Note: the PDK is modified. The flow below ran on IHP SG13G2 with a modified .lib file, in which the cells' delays, pin capacitances and power were randomly rescaled. The results are therefore not those of the original IHP SG13G2. The other PDK files (.lef, .gds, wire RC) are unchanged.

$ cat src/rtl/core_csr_unit_counter_port.sv
`default_nettype none
// ============================================================================
// Module   : core_csr_unit_counter_port
// Purpose  : CSR responder for one 64-bit event counter on a 32-bit CSR bus;
//            a LO read snapshots HI so a LO-then-HI read pair is coherent.
// Revision : 1.0 - initial release
// ============================================================================
module core_csr_unit_counter_port #(
    parameter int          CSR_XLEN = 32,
    parameter logic [11:0] ADDR_LO  = 12'hB00,
    parameter logic [11:0] ADDR_HI  = 12'hB80
) (
    input  logic                  clk,
    input  logic                  rst,
    input  logic                  inc_i,
    input  logic                  req_i,
    input  logic                  we_i,
    input  logic [11:0]           addr_i,
    input  logic [CSR_XLEN-1:0]   wdata_i,
    output logic                  ack_o,
    output logic                  err_o,
    output logic [CSR_XLEN-1:0]   rdata_o,
    output logic [2*CSR_XLEN-1:0] cnt_o
);

    typedef enum logic [0:0] {
        ST_IDLE = 1'b0,
        ST_RESP = 1'b1
    } state_t;

    state_t                r_state;
    state_t                w_state_next;
    logic [2*CSR_XLEN-1:0] r_cnt;
    logic [2*CSR_XLEN-1:0] w_cnt_next;
    logic [CSR_XLEN-1:0]   r_snap;
    logic                  r_snap_vld;
    logic                  r_ack;
    logic                  r_err;
    logic [CSR_XLEN-1:0]   r_rdata;
    logic [CSR_XLEN-1:0]   w_rdata_next;

    logic w_accept;
    logic w_hit_lo;
    logic w_hit_hi;
    logic w_wr_lo;
    logic w_wr_hi;
    logic w_rd_lo;
    logic w_rd_hi;

    assign w_accept = (r_state == ST_IDLE) && req_i;
    assign w_hit_lo = (addr_i == ADDR_LO);
    assign w_hit_hi = (addr_i == ADDR_HI);
    assign w_wr_lo  = w_accept &&  we_i && w_hit_lo;
    assign w_wr_hi  = w_accept &&  we_i && w_hit_hi;
    assign w_rd_lo  = w_accept && !we_i && w_hit_lo;
    assign w_rd_hi  = w_accept && !we_i && w_hit_hi;

    always_comb begin
        w_state_next = r_state;
        case (r_state)
            ST_IDLE: if (req_i) w_state_next = ST_RESP;
            ST_RESP: w_state_next = ST_IDLE;
            default: w_state_next = ST_IDLE;
        endcase
    end

    // A CSR write takes precedence over the increment on the same edge.
    always_comb begin
        w_cnt_next = r_cnt;
        if (w_wr_lo)
            w_cnt_next = {r_cnt[2*CSR_XLEN-1:CSR_XLEN], wdata_i};
        else if (w_wr_hi)
            w_cnt_next = {wdata_i, r_cnt[CSR_XLEN-1:0]};
        else if (inc_i)
            w_cnt_next = r_cnt + 1'b1;
    end

    always_comb begin
        w_rdata_next = '0;
        if (w_rd_lo)
            w_rdata_next = r_cnt[CSR_XLEN-1:0];
        else if (w_rd_hi)
            w_rdata_next = r_snap_vld ? r_snap : r_cnt[2*CSR_XLEN-1:CSR_XLEN];
    end

    always_ff @(posedge clk or posedge rst) begin
        if (rst) begin
            r_state    <= ST_IDLE;
            r_cnt      <= '0;
            r_snap     <= '0;
            r_snap_vld <= 1'b0;
            r_ack      <= 1'b0;
            r_err      <= 1'b0;
            r_rdata    <= '0;
        end else begin
            r_state <= w_state_next;
            r_cnt   <= w_cnt_next;
            r_ack   <= w_accept;
            r_err   <= w_accept && !(w_hit_lo || w_hit_hi);
            r_rdata <= w_rdata_next;
            // Misses leave the snapshot untouched; any other hit except LO read invalidates it.
            if (w_rd_lo) begin
                r_snap     <= r_cnt[2*CSR_XLEN-1:CSR_XLEN];
                r_snap_vld <= 1'b1;
            end else if (w_rd_hi || w_wr_lo || w_wr_hi) begin
                r_snap_vld <= 1'b0;
            end
        end
    end

    assign ack_o   = r_ack;
    assign err_o   = r_err;
    assign rdata_o = r_rdata;
    assign cnt_o   = r_cnt;

endmodule
`default_nettype wire

$ cat config.mk
export PLATFORM = ihp-sg13g2
export DESIGN_NAME = core_csr_unit_counter_port
export DESIGN_NICKNAME = d
export VERILOG_FILES = /design/src/rtl/core_csr_unit_counter_port.sv
export SDC_FILE = /design/constraint.sdc
export NUM_CORES = 1
export LEC_CHECK = 0
export BUFFER_PORTS_ARGS = -buffer_cell sg13g2_buf_1
export CORE_UTILIZATION = 35
export DETAILED_ROUTE_END_ITERATION = 7
export GPL_TIMING_DRIVEN = 0
export LIB_FILES = /design/modified/sg13g2_stdcell_typ_1p20V_25C.lib
export PLACE_DENSITY = 0.51
export SLEW_MARGIN = 5
export SYNTH_ARGS = -nofsm -noshare
export SYNTH_HDL_FRONTEND = slang
export SYNTH_SLANG_ARGS = --single-unit
$ cat constraint.sdc
create_clock -name clk -period 4 [get_ports clk]
set_input_delay 0.4 -clock clk [delete_from_list [all_inputs] [get_ports clk]]
set_output_delay 0.4 -clock clk [all_outputs]
set_load 0.01 [all_outputs]
$ cat ihp-sg13g2_excerpts/config.mk
# Some lines of ihp-sg13g2/config.mk
# The design's config.mk overrides what is set with ?=.
export DONT_USE_CELLS += \
sg13g2_lgcp_1 \
sg13g2_sighold \
sg13g2_slgcp_1 \
sg13g2_dfrbp_2
export IO_PLACER_V ?= Metal2
export IO_PLACER_H ?= Metal3
export CORE_MARGIN ?= 17.5
export PLACE_DENSITY ?= 0.65
export MIN_ROUTING_LAYER    ?= Metal2
export MAX_ROUTING_LAYER    ?= Metal5
$ cat ihp-sg13g2_excerpts/tech.lef
# Some lines of ihp-sg13g2/lef/sg13g2_tech.lef
LAYER Metal2
  TYPE ROUTING ;
  DIRECTION VERTICAL ;
  PITCH 0.48 ;
  WIDTH 0.20 ;
END Metal2
LAYER Metal3
  TYPE ROUTING ;
  DIRECTION HORIZONTAL ;
  PITCH 0.42 ;
  WIDTH 0.20 ;
END Metal3
LAYER Metal4
  TYPE ROUTING ;
  DIRECTION VERTICAL ;
  PITCH 0.48 ;
  WIDTH 0.20 ;
END Metal4
LAYER Metal5
  TYPE ROUTING ;
  DIRECTION HORIZONTAL ;
  PITCH 0.42 ;
  WIDTH 0.20 ;
END Metal5
# Some lines of ihp-sg13g2/lef/sg13g2_stdcell.lef
SITE CoreSite
  CLASS CORE ;
  SIZE 0.48 BY 3.78 ;
END CoreSite
$ cat ihp-sg13g2_excerpts/setRC.tcl
# Some lines of ihp-sg13g2/setRC.tcl
# Resistance in kohm and capacitance in pF, per um of wire. Final timing uses extracted values instead.
set_layer_rc -layer Metal2 -resistance 2.53519E-03 -capacitance 1.69121E-04
set_layer_rc -layer Metal3 -resistance 1.54329E-03 -capacitance 1.82832E-04
set_layer_rc -layer Metal4 -resistance 6.31424E-04 -capacitance 1.66454E-04
set_layer_rc -layer Metal5 -resistance 6.84051E-04 -capacitance 8.57431E-05
set_wire_rc -signal -resistance 2.07259E-03 -capacitance 1.73072E-04
set_wire_rc -clock -resistance 2.48603E-03 -capacitance 1.44812E-04
$ cat ihp-sg13g2_excerpts/modified/cells.lib
/* Modified .lib (not the original IHP SG13G2 values) */
/* Excerpt of the modified library that the flow read. It holds, for a selection of cell families,
   the type with the most instances after synthesis (run 1). It also covers part of the worst setup
   path after layout (run 1). Some of that path's arcs have their delay table, with only the index
   points near the path's slews and loads. The other tables are samples, cut to their first index
   points. Everything else is left out. */
/* /design/modified/sg13g2_stdcell_typ_1p20V_25C.lib (modified) */
library (sg13g2_stdcell_typ_1p20V_25C) {
  delay_model : table_lookup;
  capacitive_load_unit (1,pf);
  leakage_power_unit : "1pW";
  time_unit : "1ns";
  voltage_unit : "1V";
  nom_voltage : 1.2;
  power_lut_template (POWER_7x7ds1) {
    variable_1 : input_transition_time;
    variable_2 : total_output_net_capacitance;
  }
  lu_table_template (TIMING_DELAY_7x7ds1) {
    variable_1 : input_net_transition;
    variable_2 : total_output_net_capacitance;
  }
  power_lut_template (passive_POWER_7x1ds1) {
    variable_1 : input_transition_time;
  }
  cell (sg13g2_a22oi_1) {
    area : 10.8486;
    cell_leakage_power : 86.0963;
    pin (Y) {
      direction : "output";
      function : "!((A1*A2)+(B1*B2))";
      max_capacitance : 0.3;
      timing () {
        related_pin : "A1";
        timing_sense : negative_unate;
        timing_type : combinational;
        cell_rise (TIMING_DELAY_7x7ds1) {
          index_1 ("0.0186, 0.0966, 0.174");
          index_2 ("0.001, 0.0234, 0.039");
          values ( \
            "0.0692164, 0.237504, 0.352948", \
            "0.104996, 0.280136, 0.396058", \
            "0.126273, 0.315621, 0.43258" \
          );
        }
      }
    }
    pin (A1) {
      direction : "input";
      capacitance : 0.00285532;
    }
    pin (A2) {
      direction : "input";
      capacitance : 0.00284803;
    }
    pin (B1) {
      direction : "input";
      capacitance : 0.00279484;
    }
    pin (B2) {
      direction : "input";
      capacitance : 0.00277416;
    }
  }
  cell (sg13g2_and2_1) {
    area : 9.072;
    cell_leakage_power : 68.805;
    pin (X) {
      direction : "output";
      function : "(A*B)";
      max_capacitance : 0.3;
      timing () {
        related_pin : "A";
        timing_sense : positive_unate;
        timing_type : combinational;
        cell_rise (TIMING_DELAY_7x7ds1) {
          index_1 ("0.0186, 0.0966");
          index_2 ("0.001, 0.0234");
          values ( \
            "0.0828719, 0.168853", \
            "0.123109, 0.210306" \
          );
        }
      }
    }
    pin (A) {
      direction : "input";
      capacitance : 0.00282224;
    }
    pin (B) {
      direction : "input";
      capacitance : 0.00281509;
    }
  }
  cell (sg13g2_buf_1) {
    area : 7.2576;
    cell_leakage_power : 87.1504;
    pin (X) {
      direction : "output";
      function : "A";
      max_capacitance : 0.3;
    }
    pin (A) {
      direction : "input";
      capacitance : 0.00219549;
    }
  }
  cell (sg13g2_buf_8) {
    area : 23.5872;
    pin (X) {
      direction : "output";
      function : "A";
      max_capacitance : 2.4;
      timing () {
        related_pin : "A";
        timing_sense : positive_unate;
        timing_type : combinational;
        cell_rise (TIMING_DELAY_7x7ds1) {
          index_1 ("0.174, 0.3294");
          index_2 ("0.001, 0.1872");
          values ( \
            "0.170317, 0.279729", \
            "0.221535, 0.337373" \
          );
        }
      }
    }
    pin (A) {
      direction : "input";
      capacitance : 0.00830881;
    }
  }
  cell (sg13g2_dfrbpq_1) {
    area : 48.9888;
    cell_leakage_power : 393.097;
    pin (Q) {
      direction : "output";
      function : "IQ";
      max_capacitance : 0.3;
      timing () {
        related_pin : "CLK";
        timing_sense : non_unate;
        timing_type : rising_edge;
        cell_rise (TIMING_DELAY_7x7ds1) {
          index_1 ("0.0186, 0.0966, 0.174");
          index_2 ("0.0234, 0.039, 0.0648");
          values ( \
            "0.307963, 0.368172, 0.468071", \
            "0.360986, 0.421356, 0.520758", \
            "0.396498, 0.456853, 0.556239" \
          );
        }
      }
    }
    pin (CLK) {
      direction : "input";
      capacitance : 0.00243732;
      internal_power () {
        rise_power (passive_POWER_7x1ds1) {
          index_1 ("0.0186, 0.0966, 0.174");
          values ( \
            "0.0163493, 0.0157775, 0.0158166" \
          );
        }
      }
    }
    pin (D) {
      direction : "input";
      capacitance : 0.00124927;
    }
    pin (RESET_B) {
      direction : "input";
      capacitance : 0.00447626;
    }
    ff (IQ,IQN) {
      clear : "RESET_B'";
      clocked_on : "CLK";
      next_state : "D";
    }
  }
  cell (sg13g2_inv_1) {
    area : 5.4432;
    cell_leakage_power : 23.9412;
    pin (Y) {
      direction : "output";
      function : "!(A)";
      max_capacitance : 0.3;
      timing () {
        related_pin : "A";
        timing_sense : negative_unate;
        timing_type : combinational;
        cell_rise (TIMING_DELAY_7x7ds1) {
          index_1 ("0.0186, 0.0966, 0.174");
          index_2 ("0.001, 0.0234, 0.039");
          values ( \
            "0.0283793, 0.117158, 0.176829", \
            "0.0549701, 0.175783, 0.237832", \
            "0.0682538, 0.222221, 0.291507" \
          );
        }
      }
    }
    pin (A) {
      direction : "input";
      capacitance : 0.0028101;
    }
  }
  cell (sg13g2_mux2_1) {
    area : 18.144;
    cell_leakage_power : 110.853;
    pin (X) {
      direction : "output";
      function : "(!S*A0)+(S*A1)";
      max_capacitance : 0.3;
      timing () {
        related_pin : "A0";
        timing_sense : positive_unate;
        timing_type : combinational;
        cell_rise (TIMING_DELAY_7x7ds1) {
          index_1 ("0.0186, 0.0966");
          index_2 ("0.001, 0.0234, 0.039");
          values ( \
            "0.150082, 0.284237, 0.368562", \
            "0.217546, 0.352333, 0.436842" \
          );
        }
      }
      internal_power () {
        related_pin : "S";
        rise_power (POWER_7x7ds1) {
          index_1 ("0.0186, 0.0966");
          index_2 ("0.001, 0.0234, 0.039");
          values ( \
            "0.0129798, 0.013524, 0.0135634", \
            "0.0128492, 0.0133658, 0.0134493" \
          );
        }
      }
    }
    pin (A0) {
      direction : "input";
      capacitance : 0.00269713;
    }
    pin (A1) {
      direction : "input";
      capacitance : 0.00279807;
    }
    pin (S) {
      direction : "input";
      capacitance : 0.0048988;
    }
  }
  cell (sg13g2_nand2_1) {
    area : 7.2576;
    cell_leakage_power : 51.1847;
    pin (Y) {
      direction : "output";
      function : "!(A*B)";
      max_capacitance : 0.3;
      internal_power () {
        related_pin : "B";
        rise_power (POWER_7x7ds1) {
          index_1 ("0.0186, 0.0966");
          index_2 ("0.001, 0.0234, 0.039");
          values ( \
            "0.0022826, 0.00245524, 0.00242636", \
            "0.00210409, 0.00229595, 0.00230203" \
          );
        }
      }
    }
    pin (A) {
      direction : "input";
      capacitance : 0.00346312;
    }
    pin (B) {
      direction : "input";
      capacitance : 0.00357374;
    }
  }
  cell (sg13g2_nand3_1) {
    area : 9.072;
    pin (Y) {
      direction : "output";
      function : "!(A*B*C)";
      max_capacitance : 0.3;
      timing () {
        related_pin : "A";
        timing_sense : negative_unate;
        timing_type : combinational;
        cell_fall (TIMING_DELAY_7x7ds1) {
          index_1 ("0.0186, 0.0966, 0.174");
          index_2 ("0.001, 0.0234");
          values ( \
            "0.0658944, 0.270365", \
            "0.104131, 0.325622", \
            "0.12845, 0.378494" \
          );
        }
      }
      timing () {
        related_pin : "B";
        timing_sense : negative_unate;
        timing_type : combinational;
        cell_fall (TIMING_DELAY_7x7ds1) {
          index_1 ("0.174, 0.3294, 0.6408");
          index_2 ("0.001, 0.0234, 0.039, 0.0648");
          values ( \
            "0.144655, 0.381916, 0.52457, 0.756303", \
            "0.179313, 0.46279, 0.616519, 0.854826", \
            "0.227337, 0.593534, 0.771907, 1.03493" \
          );
        }
      }
    }
    pin (A) {
      direction : "input";
      capacitance : 0.00345572;
    }
    pin (B) {
      direction : "input";
      capacitance : 0.00361139;
    }
    pin (C) {
      direction : "input";
      capacitance : 0.003575;
    }
  }
  cell (sg13g2_nor2_1) {
    area : 7.2576;
    cell_leakage_power : 65.5096;
    pin (Y) {
      direction : "output";
      function : "!(A+B)";
      max_capacitance : 0.3;
    }
    pin (A) {
      direction : "input";
      capacitance : 0.0026758;
    }
    pin (B) {
      direction : "input";
      capacitance : 0.00256877;
    }
  }
  cell (sg13g2_nor3_2) {
    area : 16.3296;
    pin (Y) {
      direction : "output";
      function : "!(A+B+C)";
      max_capacitance : 0.6;
      timing () {
        related_pin : "B";
        timing_sense : negative_unate;
        timing_type : combinational;
        cell_rise (TIMING_DELAY_7x7ds1) {
          index_1 ("0.3294, 0.6408");
          index_2 ("0.001, 0.0468, 0.078");
          values ( \
            "0.174198, 0.535787, 0.738036", \
            "0.206582, 0.656479, 0.879364" \
          );
        }
      }
    }
    pin (A) {
      direction : "input";
      capacitance : 0.00506853;
    }
    pin (B) {
      direction : "input";
      capacitance : 0.00506158;
    }
    pin (C) {
      direction : "input";
      capacitance : 0.00490323;
    }
  }
  cell (sg13g2_nor4_2) {
    area : 21.7728;
    pin (Y) {
      direction : "output";
      function : "!(A+B+C+D)";
      max_capacitance : 0.6;
      timing () {
        related_pin : "A";
        timing_sense : negative_unate;
        timing_type : combinational;
        cell_rise (TIMING_DELAY_7x7ds1) {
          index_1 ("0.174, 0.3294, 0.6408");
          index_2 ("0.001, 0.0468");
          values ( \
            "0.219239, 0.617265", \
            "0.25159, 0.666343", \
            "0.289197, 0.748821" \
          );
        }
      }
    }
    pin (A) {
      direction : "input";
      capacitance : 0.00506781;
    }
    pin (B) {
      direction : "input";
      capacitance : 0.0050311;
    }
    pin (C) {
      direction : "input";
      capacitance : 0.00499141;
    }
    pin (D) {
      direction : "input";
      capacitance : 0.00486989;
    }
  }
  cell (sg13g2_o21ai_1) {
    area : 9.072;
    cell_leakage_power : 56.988;
    pin (Y) {
      direction : "output";
      function : "!((A1+A2)*B1)";
      max_capacitance : 0.3;
      timing () {
        related_pin : "A1";
        timing_sense : negative_unate;
        timing_type : combinational;
        cell_rise (TIMING_DELAY_7x7ds1) {
          index_1 ("0.0186, 0.0966, 0.174");
          index_2 ("0.001, 0.0234");
          values ( \
            "0.0828835, 0.277297", \
            "0.118232, 0.31748", \
            "0.141216, 0.351869" \
          );
        }
      }
    }
    pin (A1) {
      direction : "input";
      capacitance : 0.00313554;
    }
    pin (A2) {
      direction : "input";
      capacitance : 0.00310676;
    }
    pin (B1) {
      direction : "input";
      capacitance : 0.00298496;
    }
  }
  cell (sg13g2_or3_1) {
    area : 12.7008;
    cell_leakage_power : 46.3307;
    pin (X) {
      direction : "output";
      function : "(A+B+C)";
      max_capacitance : 0.3;
      timing () {
        related_pin : "A";
        timing_sense : positive_unate;
        timing_type : combinational;
        cell_rise (TIMING_DELAY_7x7ds1) {
          index_1 ("0.0186, 0.0966");
          index_2 ("0.001, 0.0234, 0.039");
          values ( \
            "0.0942523, 0.193008, 0.256824", \
            "0.153945, 0.253276, 0.317035" \
          );
        }
      }
    }
    pin (A) {
      direction : "input";
      capacitance : 0.00223104;
    }
    pin (B) {
      direction : "input";
      capacitance : 0.00217376;
    }
    pin (C) {
      direction : "input";
      capacitance : 0.00206665;
    }
  }
  cell (sg13g2_xnor2_1) {
    area : 14.5152;
    cell_leakage_power : 128.546;
    pin (Y) {
      direction : "output";
      function : "!(A^B)";
      max_capacitance : 0.3;
      timing () {
        related_pin : "A";
        timing_sense : non_unate;
        timing_type : combinational;
        cell_rise (TIMING_DELAY_7x7ds1) {
          index_1 ("0.0186, 0.0966");
          index_2 ("0.001, 0.0234");
          values ( \
            "0.0848579, 0.290807", \
            "0.127823, 0.340989" \
          );
        }
      }
    }
    pin (A) {
      direction : "input";
      capacitance : 0.00550935;
    }
    pin (B) {
      direction : "input";
      capacitance : 0.00498654;
    }
  }
}
# results with the modified .lib
Use of the excerpt's cells after synthesis (run 1)
{ "synth_cells_by_type": {"columns": ["cell", "n", "area_um2"], "rows": [
  ["dfrbpq_1", 131, 6417.5],
  ["nand2_1", 62, 450.0],
  ["inv_1", 62, 337.5],
  ["mux2_1", 60, 1088.6],
  ["nor2_1", 50, 362.9],
  ["buf_1", 41, 297.6],
  ["a22oi_1", 37, 401.4],
  ["o21ai_1", 37, 335.7],
  ["nand3_1", 31, 281.2],
  ["and2_1", 21, 190.5],
  ["xnor2_1", 13, 188.7],
  ["nor3_2", 6, 98.0],
  ["nor4_2", 3, 65.3],
  ["buf_8", 2, 47.2],
  ["or3_1", 2, 25.4],
  ["other types (17)", 191, 2073.9],
  ["total", 749, 12661.3]
]} }

Worst setup path after layout (run 1), arc by arc
With extracted wires. A load is pins plus wire; the timer also models wire resistance, so a delay can differ from the table's value at that load.
{ "layout_launch": {"path_type": "register to register", "launch_clock_arrival_ns": 0.5602} }
{ "layout_arcs": {"columns": ["cell", "pins", "edge_in_out", "wire_delay_in_ns", "input_slew_ns", "fanout", "load_pF", "arc_delay_ns", "out_arrival_ns"], "rows": [
  ["dfrbpq_1", "CLK->Q", "rise->rise", 0.0000, 0.0337, 6, 0.0298, 0.3428, 0.9029],
  ["nand4_1", "B->Y", "rise->fall", 0.0004, 0.1759, 2, 0.0207, 0.4328, 1.3362],
  ["nor4_2", "A->Y", "fall->rise", 0.0005, 0.3933, 7, 0.0395, 0.6154, 1.9521],
  ["nand3_1", "B->Y", "rise->fall", 0.0006, 0.5617, 6, 0.0381, 0.7218, 2.6744],
  ["nor3_2", "B->Y", "fall->rise", 0.0008, 0.5847, 1, 0.0089, 0.2753, 2.9506],
  ["buf_8", "A->X", "rise->rise", 0.0000, 0.2283, 2, 0.0134, 0.1956, 3.1462],
  ["buf_1", "A->X", "rise->rise", 0.0001, 0.0438, 8, 0.0526, 0.2985, 3.4449],
  ["nand3b_1", "A_N->Y", "rise->rise", 0.0007, 0.3146, 1, 0.0050, 0.2236, 3.6692],
  ["nand3_1", "A->Y", "rise->fall", 0.0000, 0.1529, 1, 0.0021, 0.1338, 3.8030]
]} }
{ "layout_path_end": {"arrival_ns": 3.8030, "required_ns": 4.3695, "path_slack_ns": 0.5666} }

# results with the modified .lib
==> metrics.cfg, run 1 <==
[hold_path]
min_path_type = in2reg

[sta]
hold_slack_ps = 80.9
skew_ps = 20.9
drv_fanout = 1
setup_ws_ps = 567
setup_viol_count_final = 0
worst_pin_slew_ps = 829
max_slew_margin = 0.669
period_needed_ps = 3430
hold_violations = 0
fmax_ghz = 0.291
fin_crit_sh = 0.858
report.final.slew_viol_count = 0
rsz0062_at_grt = no

[cts]
cts_resized = 0
cts-root-buf = buf_8
postCtsSetupBuffers = 0
htreeDepth = 5
cts_buffer_depth = 3
clock_sinks = 131
holdBufCountCts = 0
cts.reportedPaths.clkPinSlew_ps = 40
numCtsBuffers = 49
cts_tree = done
clk_latency_ps = 570

[pwr]
clkPwrFrac = 0.424
p_leak_nw = 569
p_total_mw = 5.00
p_switching_uw = 603
peakVddDrop_mv = 8.62
power_frac_seq = 0.543
internal_power_mw = 4.39
pwr_density_cell_nw_per_um2 = 319
swShare = 0.121
combPwrFrac = 0.032

[global_route]
grt_pass1_vias = 6803
grt_usage = 0.100
overflow = 0
antenna_found_initial = 0
grt_max_degree = 17
grt_pass1_wl_mm = 55.3

[die]
die_h_um = 225
die_w_um = 225
fp.coreArea_sq_um = 35100
dieArea_sq_um = 50700
tapCellCount = 0
placementRows = 49
start_util = 0.361
ios = 147

[drt]
drc = 0
drt_wl_total_mm = 38.3
wl_per_cell_um = 38.2
drt_iter0_drc = 463
num_vias = 6659
ant_nets = 0
firstDrtPassIters = 4
vias_per_cell = 6.63

[critical_path]
max_stage_delay_ps = 720
cp_slowest_cell = nand3_1
cp-start-kind = flop
cp_data_arrival_time_ps = 3800
crit_chain = nand4_1 -> nor4_2 -> nand3_1 -> nor3_2 -> buf_8 -> buf_1 -> nand3b_1 -> nand3_1
criticalPathCategory = reg2reg
crit_top_cell = nand3_1
cp_data_required_time_ps = 4370
cp-end-kind = flop
cp_max_fo = 8

[synth]
synth_cells = 749
ys_ff_latch = 131
syn_area_per_cell_sq_um = 16.9
yosys_warnings = 1
ys.flop_type = dfrbpq_1
seq_area_frac_synth = 0.507
synth_area_sq_um = 12700
synth_nets = 798
synth.distinct_cells = 32

[cells_and_area]
drive_gt1_frac = 0.0767
n_fill_cell = 2154
final_util = 0.446
antenna_cells = 0
stdcell_count = 1004
area_growth_pct = 23.7
finalNetCount = 1052

[place]
gp_congestion = 0.502
place.port_buffers = 145
pre_cts_ws_ps = 109
dpl.cell_count = 952
dp_hpwl_mm = 30.2

[run]
maxCapViolCount = 0

[run_status]
violations = fanout limit
status = finished with violations

## routing by layer
| metal | GRT usage | up-vias | wire length, um |
|---|---|---|---|
| Metal3 | 0.168 | 213 | 18100 |
| Metal2 | 0.236 | 3180 | 18800 |
| Metal1 | - | 3264 | - |
| Metal4 | 0.00311 | 2 | 1360 |
| Metal5 | 0 | - | 34 |
## critical path: cells and delay by family, from the launching register on
kind	cells	cell delay, ps
DFF	1	340
and+or+nand+nor	6	2400
buffers and inverters	2	500
## final timing paths
kind	depth (start not counted)	to	slack [ps]	startpoint
max	8	cnt_o[44]	570	cnt_o[17]
min	3	cnt_o[40]	80	wdata_i[8]
max reg2reg	8	cnt_o[44]	570	cnt_o[17]
min reg2reg	2	cnt_o[19]	500	cnt_o[19]
max in group asynchronous	5	cnt_o[53]	2500	rst
min in group asynchronous	3	r_snap[19]	570	rst
## cells in the mapped netlist, types with 7 or more instances
library cell | n | area share
xnor2_1 | 13 | 0.015
a21oi_1 | 35 | 0.025
nor2_1 | 50 | 0.029
nor3_1 | 39 | 0.028
mux2_1 | 60 | 0.086
xor2_1 | 9 | 0.010
nand2_1 | 62 | 0.036
nand2b_1 | 9 | 0.0064
nand4_1 | 22 | 0.019
a22oi_1 | 37 | 0.032
nor4_1 | 14 | 0.012
inv_1 | 62 | 0.027
and2_1 | 21 | 0.015
dfrbpq_1 | 131 | 0.51
o21ai_1 | 37 | 0.027
a221oi_1 | 17 | 0.019
a21o_1 | 7 | 0.0070
nand3_1 | 31 | 0.022
buf_2 | 10 | 0.0072
and4_1 | 9 | 0.010
buf_1 | 41 | 0.024
## state kept, by name, indices dropped and copies added, names as in the netlist
| name | flops |
|---|---|
| rdata_o | 32 |
| r_snap | 32 |
| r_snap_vld | 1 |
| err_o | 1 |
| cnt_o | 64 |
| ack_o | 1 |
## placed cells by master (no fill, tap or decap), types with 6 or more instances in the layout
cell / count
a21o_1: 7
a21oi_1: 35
a221oi_1: 17
a22oi_1: 37
and2_1: 21
and3_1: 6
and4_1: 9
buf_1: 244
buf_16: 16
buf_2: 13
buf_8: 35
dfrbpq_1: 131
inv_1: 62
mux2_1: 60
nand2_1: 62
nand2b_1: 9
nand3_1: 31
nand4_1: 22
nor2_1: 50
nor3_1: 39
nor3_2: 6
nor4_1: 14
o21ai_1: 37
xnor2_1: 13
xor2_1: 9
## power groups by stage
stage                     clock, mW  sequential, mW  combinational (mW)
after floorplan                   0            2.76              0.0766
after global placement            0            2.78               0.149
after detailed placement          0            2.74               0.160
after CTS                      2.13            2.71               0.161
after global routing           2.20            2.72               0.175
final                          2.12            2.72               0.160
## per-stage QoR
step,cell area (sq um),setup TNS (ps)
floorplan,12700,0
global placement,13700,-163810
detailed placement,14100,0
CTS,15700,0
global route,15700,0
finish,15700,0
## cells by family (layout without fill, tap and decap cells)
kind of cell	Yosys count	after routing	synth area share
buffers and inverters	118	373	0.0645
DFF	131	131	0.507
xor gates and xnor gates	22	22	0.0252
and+or+nand+nor	285	285	0.208
AOI/OAI and AO/OA	133	133	0.110
muxes	60	60	0.0860
## final cells by class
cell class | instances | area [sq um] | share of cell area
Timing Repair Buffer | 203 | 1470 | 0.0940
Multi-Input combinational cell | 500 | 5430 | 0.346
Inverter | 62 | 337 | 0.0215
Sequential cell | 131 | 6420 | 0.410
Clock buffer | 52 | 1530 | 0.0977
Buffer | 56 | 479 | 0.0306
(Power assumes the default switching activity.)
==> run 2, diff against run 1 <==
Settings changed: CELL_PAD_IN_SITES_DETAIL_PLACEMENT from default to 1, CELL_PAD_IN_SITES_GLOBAL_PLACEMENT from default to 1, CORE_ASPECT_RATIO from default to 0.8, GPL_TIMING_DRIVEN 0 to default, PLACE_DENSITY 0.51 to 0.63.
# results with the modified .lib
==> run 2 against run 1 <==
- the flow still finishes with violations (fanout limit)
- final cell count fell by 1.8%
- global-route usage down 0.97 points
- largest cell class unchanged
- total power fell by 0.28%
- via count fell by 6.5%
- non-clock buffer count fell by 18
- sequential power about the same
- critical path type unchanged
- clock power is essentially flat
- critical endpoint is now cnt_o[60]
- die area up 0.16%
- combinational power barely moved
==> metrics.cfg, run 2 (synthesis gave the netlist of run 1 again) <==
[run_status]
status = finished with violations  ; unchanged
violations = fanout limit  ; unchanged

[sta]
skew_ps = 12.4  ; was 20.9 ps
worst_pin_slew_ps = 856  ; was 829 ps
period_needed_ps = 2930  ; was 3430 ps
report.final.slew_viol_count = 0  ; unchanged
rsz0062_at_grt = no  ; unchanged
setup_viol_count_final = 0  ; unchanged
fmax_ghz = 0.341  ; was 0.291 GHz
max_slew_margin = 0.659  ; was 0.669
fin_crit_sh = 0.733  ; was 0.858
hold_violations = 0  ; unchanged
tns_ps = 0  ; unchanged
drv_fanout = 1  ; unchanged

[critical_path]
cp_max_fo = 7  ; was 8
rrSetupSlack_ps = 1070  ; was 570 ps
cp-start-kind = flop  ; unchanged
criticalPathCategory = reg2reg  ; unchanged
cp_data_required_time_ps = 4370  ; about the same
startpoint = cnt_o[17]  ; unchanged
cp-end-kind = flop  ; unchanged
cp_data_arrival_time_ps = 3300  ; was 3800 ps
timing.rr.end = cnt_o[60]  ; was cnt_o[44]
r2r_start = cnt_o[17]  ; unchanged
endpoint = cnt_o[60]  ; was cnt_o[44]
ff2ff_path_depth = 7  ; was 8

[cts]
numCtsBuffers = 49  ; unchanged
htreeDepth = 5  ; unchanged
cts.reportedPaths.clkPinSlew_ps = 40  ; about the same
cts-root-buf = buf_8  ; unchanged
cts_tree = done  ; unchanged
postCtsSetupBuffers = 0  ; unchanged
clock_sinks = 131  ; unchanged
holdBufCountCts = 0  ; unchanged
cts_buffer_depth = 3  ; unchanged
cts_resized = 0  ; unchanged
clk_latency_ps = 560  ; was 570 ps

[die]
fp.coreArea_sq_um = 35300  ; was 35100 sq um
dieArea_sq_um = 50800  ; was 50700 sq um
start_util = 0.359  ; was 0.361
ios = 147  ; unchanged
placementRows = 44  ; was 49
die_h_um = 205  ; was 225 um
tapCellCount = 0  ; unchanged
die_w_um = 248  ; was 225 um

[place]
dp_hpwl_mm = 27.1  ; was 30.2 mm
place_area_sq_um = 13900  ; was 14100 sq um
place.port_buffers = 146  ; was 145
gp_congestion = 0.511  ; was 0.502

[drt]
metal2_length_mm = 17.2  ; was 18.8 mm
num_vias = 6228  ; was 6659
wl_metal4_um = 402  ; was 1.36 mm
ant_nets = 0  ; unchanged
firstDrtPassIters = 4  ; unchanged
dr_wl_metal3_mm = 16.7  ; was 18.1 mm
drc = 0  ; unchanged
drt_iter0_drc = 261  ; was 463
drt_wl_total_mm = 34.4  ; was 38.3 mm
vias_per_cell = 6.32  ; was 6.63
wl_per_cell_um = 34.9  ; was 38.2 um

[global_route]
grt_usage = 0.0904  ; was 0.100
grt_max_degree = 17  ; unchanged
overflow = 0  ; unchanged
grt_pass1_wl_mm = 52.0  ; was 55.3 mm
grt_pass1_vias = 6863  ; was 6803
antenna_found_initial = 0  ; unchanged

[cells_and_area]
antenna_cells = 0  ; unchanged
finalNetCount = 1034  ; was 1052
final_common_cell = buf_1  ; unchanged
layout_common_cells = buf_1 (239), dfrbpq_1 (131), inv_1 (62), nand2_1 (62), mux2_1 (60)  ; was buf_1 (244), dfrbpq_1 (131), inv_1 (62), nand2_1 (62), mux2_1 (60)
area_growth_pct = 22.2  ; was 23.7%
fin_area_sq_um = 15500  ; was 15700 sq um
largest_reg_flops = 64  ; unchanged
drive_gt1_frac = 0.0649  ; was 0.0767

[run]
maxCapViolCount = 0  ; unchanged

[hold_path]
min_path_type = in2reg  ; unchanged
hold_depth = 3  ; unchanged
min_from = wdata_i[6]  ; was wdata_i[8]

[pwr]
pwr_density_cell_nw_per_um2 = 322  ; was 319 nW/um^2
peakVddDrop_mv = 5.56  ; was 8.62 mV
p_leak_nw = 547  ; was 569 nW

-- run 2: layout make-up --
type / count / area, sq um
Timing Repair Buffer: 241 / 1760
Sequential cell: 131 / 6420
Clock buffer: 52 / 1530
Inverter: 62 / 337
Multi-Input combinational cell: 500 / 5430
Fill cell: 2424 / 19800
-- run 2: through the flow --
step	setup slack (ps)	util	cells	hold slack [ps]	power, mW
after floorplan	420	-	749	459	2.83
after global placement	772	0.395	934	489	2.90
after detailed placement	663	0.395	934	489	2.90
after CTS	968	0.439	986	77.4	4.99
after global routing	680	0.439	986	83.8	5.08
final	1070	0.439	986	94.8	4.98
-- run 2: worst min path at each step --
stage	to
finish	cnt_o[6]
global route	cnt_o[6]
CTS	cnt_o[6]
detailed placement	cnt_o[1]
global placement	cnt_o[1]
floorplan	cnt_o[19]
-- run 2: critical path, stage by stage (launching register included) --
cell and delay [ps]:
dfrbpq_1 370, nand4_1 430, nor2_1 350, nand4_1 570, nor3_2 210, buf_1 370
nand4_1 280, nand3_1 140
-- run 2: power breakdown --
part,internal (mW),switching (mW)
Combinational,0.0742,0.0836
Sequential,2.68,0.0375
Clock,1.64,0.468
Total,4.39,0.589
-- run 2: metal layers --
metal,up-vias,track usage,part of all wire
Metal2,2929,0.208,0.50
Metal4,5,0,0.012
Metal3,73,0.158,0.49
Metal5,-,0,0.0023
Metal1,3221,-,-
==> run 3, diff against run 2 <==
Clock period 4 ns to 3.05 ns, I/O delays scaled along.
# results with the modified .lib
==> run 3 against run 2 <==
- the run still ends with fanout limit unresolved
- clock skew down 7.1 ps
- maximum frequency increased by 9.3%
- routed wire length rose by 2.5%
- clock power up 31%
- core utilization up 1.2 points
- worst hold slack got worse by 81 ps
- sequential cell count unchanged
- critical path depth is the same
- critical endpoint is now cnt_o[31]
- via count increased by 3.2%
==> metrics.cfg, run 3 (synthesis gave the netlist of run 1 again) <==
[hold_path]
min_path_type = in2reg  ; unchanged

[drt]
vias_per_cell = 6.27  ; was 6.32
drt_iter0_drc = 296  ; was 261
ant_nets = 0  ; unchanged
firstDrtPassIters = 4  ; unchanged
drt_wl_total_mm = 35.3  ; was 34.4 mm
drc = 0  ; unchanged
num_vias = 6430  ; was 6228
wl_per_cell_um = 34.4  ; was 34.9 um

[place]
gp_congestion = 0.520  ; was 0.511
dpl.cell_count = 966  ; was 934
dp_hpwl_mm = 28.2  ; was 27.1 mm
place.port_buffers = 146  ; unchanged

[critical_path]
cp_data_required_time_ps = 3420  ; was 4370 ps
ff2ff_path_depth = 7  ; unchanged
criticalPathCategory = reg2reg  ; unchanged
r2r_start = cnt_o[5]  ; was cnt_o[17]
endpoint = cnt_o[31]  ; was cnt_o[60]
cp-end-kind = flop  ; unchanged
cp-start-kind = flop  ; unchanged
timing.rr.end = cnt_o[31]  ; was cnt_o[60]
startpoint = cnt_o[5]  ; was cnt_o[17]
cp_max_fo = 7  ; unchanged
rrSetupSlack_ps = 370  ; was 1070 ps
cp_data_arrival_time_ps = 3050  ; was 3300 ps

[pwr]
p_switching_uw = 765  ; was 589 uW
internal_power_mw = 5.77  ; was 4.39 mW
p_leak_nw = 541  ; was 547 nW
swShare = 0.117  ; was 0.118
combPwrFrac = 0.033  ; was 0.032
peakVddDrop_mv = 6.43  ; was 5.56 mV
pwr_density_cell_nw_per_um2 = 411  ; was 322 nW/um^2
clkPwrFrac = 0.423  ; about the same
power_frac_seq = 0.545  ; about the same
p_total_mw = 6.53  ; was 4.98 mW

[die]
dieArea_sq_um = 50800  ; unchanged
placementRows = 44  ; unchanged
start_util = 0.359  ; unchanged
tapCellCount = 0  ; unchanged
fp.coreArea_sq_um = 35300  ; unchanged
ios = 147  ; unchanged
die_w_um = 248  ; unchanged
die_h_um = 205  ; unchanged

[sta]
period_needed_ps = 2680  ; was 2930 ps
rsz0062_at_grt = no  ; unchanged
hold_slack_ps = 13.9  ; was 94.8 ps
fmax_ghz = 0.373  ; was 0.341 GHz
report.final.slew_viol_count = 0  ; unchanged
setup_viol_count_final = 0  ; unchanged
skew_ps = 5.33  ; was 12.4 ps
tns_ps = 0  ; unchanged
drv_fanout = 1  ; unchanged
max_slew_margin = 0.769  ; was 0.659
worst_pin_slew_ps = 579  ; was 856 ps
hold_violations = 0  ; unchanged
fin_crit_sh = 0.879  ; was 0.733

[cells_and_area]
final_common_cell = buf_1  ; unchanged
layout_common_cells = buf_1 (254), dfrbpq_1 (131), nand2_1 (62)  ; was buf_1 (239), dfrbpq_1 (131), inv_1 (62), nand2_1 (62), mux2_1 (60)
n_fill_cell = 2425  ; was 2424
largest_reg_flops = 64  ; unchanged
area_growth_pct = 25.5  ; was 22.2%
drive_gt1_frac = 0.0820  ; was 0.0649
stdcell_count = 1025  ; was 986
antenna_cells = 0  ; unchanged
finalNetCount = 1073  ; was 1034

[run]
maxCapViolCount = 0  ; unchanged

[global_route]
antenna_found_initial = 0  ; unchanged
grt_pass1_vias = 7077  ; was 6863
overflow = 0  ; unchanged
grt_pass1_wl_mm = 53.0  ; was 52.0 mm
grt_max_degree = 17  ; unchanged
grt_util_metal3 = 0.164  ; was 0.158
grt_usage = 0.0929  ; was 0.0904
use_metal4 = 0.00216  ; was 0
busiest_layer = Metal2  ; unchanged
metal2_usage = 0.210  ; was 0.208

[cts]
cts.reportedPaths.clkPinSlew_ps = 30  ; was 40 ps
cts-root-buf = buf_8  ; unchanged
numCtsBuffers = 49  ; unchanged
clock_sinks = 131  ; unchanged
htreeDepth = 5  ; unchanged
cts_buffer_depth = 3  ; unchanged
clk_latency_ps = 560  ; about the same
cts_tree = done  ; unchanged

[run_status]
status = finished with violations  ; unchanged
violations = fanout limit  ; unchanged

[run 3: cell types whose count changed in the layout (fill, tap and decap cells not counted)]
cell and change:
buf_8 +1, buf_4 +4, buf_2 +13, dlygate4sd3_1 +6
inv_2 +1, nor3_1 -1, nor3_2 +1, buf_1 +15
inv_1 -1
[run 3: critical path, stage by stage, from the launching register on]
cell and delay [ps]:
dfrbpq_1 330, nand4_1 440, nor3_2 370, buf_1 340, nand4_1 460, o21ai_1 240
a21oi_1 140, nor3_1 160
[run 3: power by group through the flow]
stage          registers, mW  clock network [mW]  logic, mW
4_1_cts                 3.56                2.79      0.219
3_5_place_dp            3.60                   0      0.212
2_1_floorplan           3.60                   0      0.100
5_1_grt                 3.56                2.88      0.238
6_report                3.56                2.76      0.215
3_3_place_gp            3.60                   0      0.211
[run 3: stage by stage]
| stage | util | instance area [sq um] | worst slack, ps |
|---|---|---|---|
| 2_1_floorplan | - | 12700 | 677 |
| 3_5_place_dp | 0.403 | 14200 | 269 |
| 5_1_grt | 0.450 | 15900 | 102 |
| 4_1_cts | 0.450 | 15900 | 223 |
| 3_3_place_gp | 0.403 | 14200 | 285 |
| 6_report | 0.450 | 15900 | 369 |
[run 3: repair_timing]
action	CTS	global route
setup endpoints to repair	0	4
hold buffers	6	0
hold endpoints to repair	6	0
setup buffers	0	1
gates resized for setup	0	1
[run 3: layout make-up]
class	count	area, sq um	share of cell area
Multi-Input combinational cell	500	5440	0.342
Sequential cell	131	6420	0.404
Clock buffer	52	1530	0.0964
Timing Repair Buffer	280	2160	0.136
Inverter	62	339	0.0214
[run 3: worst min-delay path by stage]
| stage | start | end | slack, ps | cells after the start |
|---|---|---|---|---|
| after floorplan | wdata_i[10] | cnt_o[10] | 440 | 2 |
| after global placement | cnt_o[1] | cnt_o[1] | 490 | 2 |
| after detailed placement | cnt_o[1] | cnt_o[1] | 500 | 2 |
| after CTS | wdata_i[13] | cnt_o[13] | 1 | 3 |
| after global routing | wdata_i[3] | cnt_o[3] | 8 | 3 |
| final | wdata_i[3] | cnt_o[3] | 10 | 3 |
[run 3: layer usage]
metal / vias up / wire length, um
Metal1: 3293 / -
Metal2: 3030 / 17300
Metal3: 107 / 17200
Metal4: 0 / 767
Metal5: - / 0
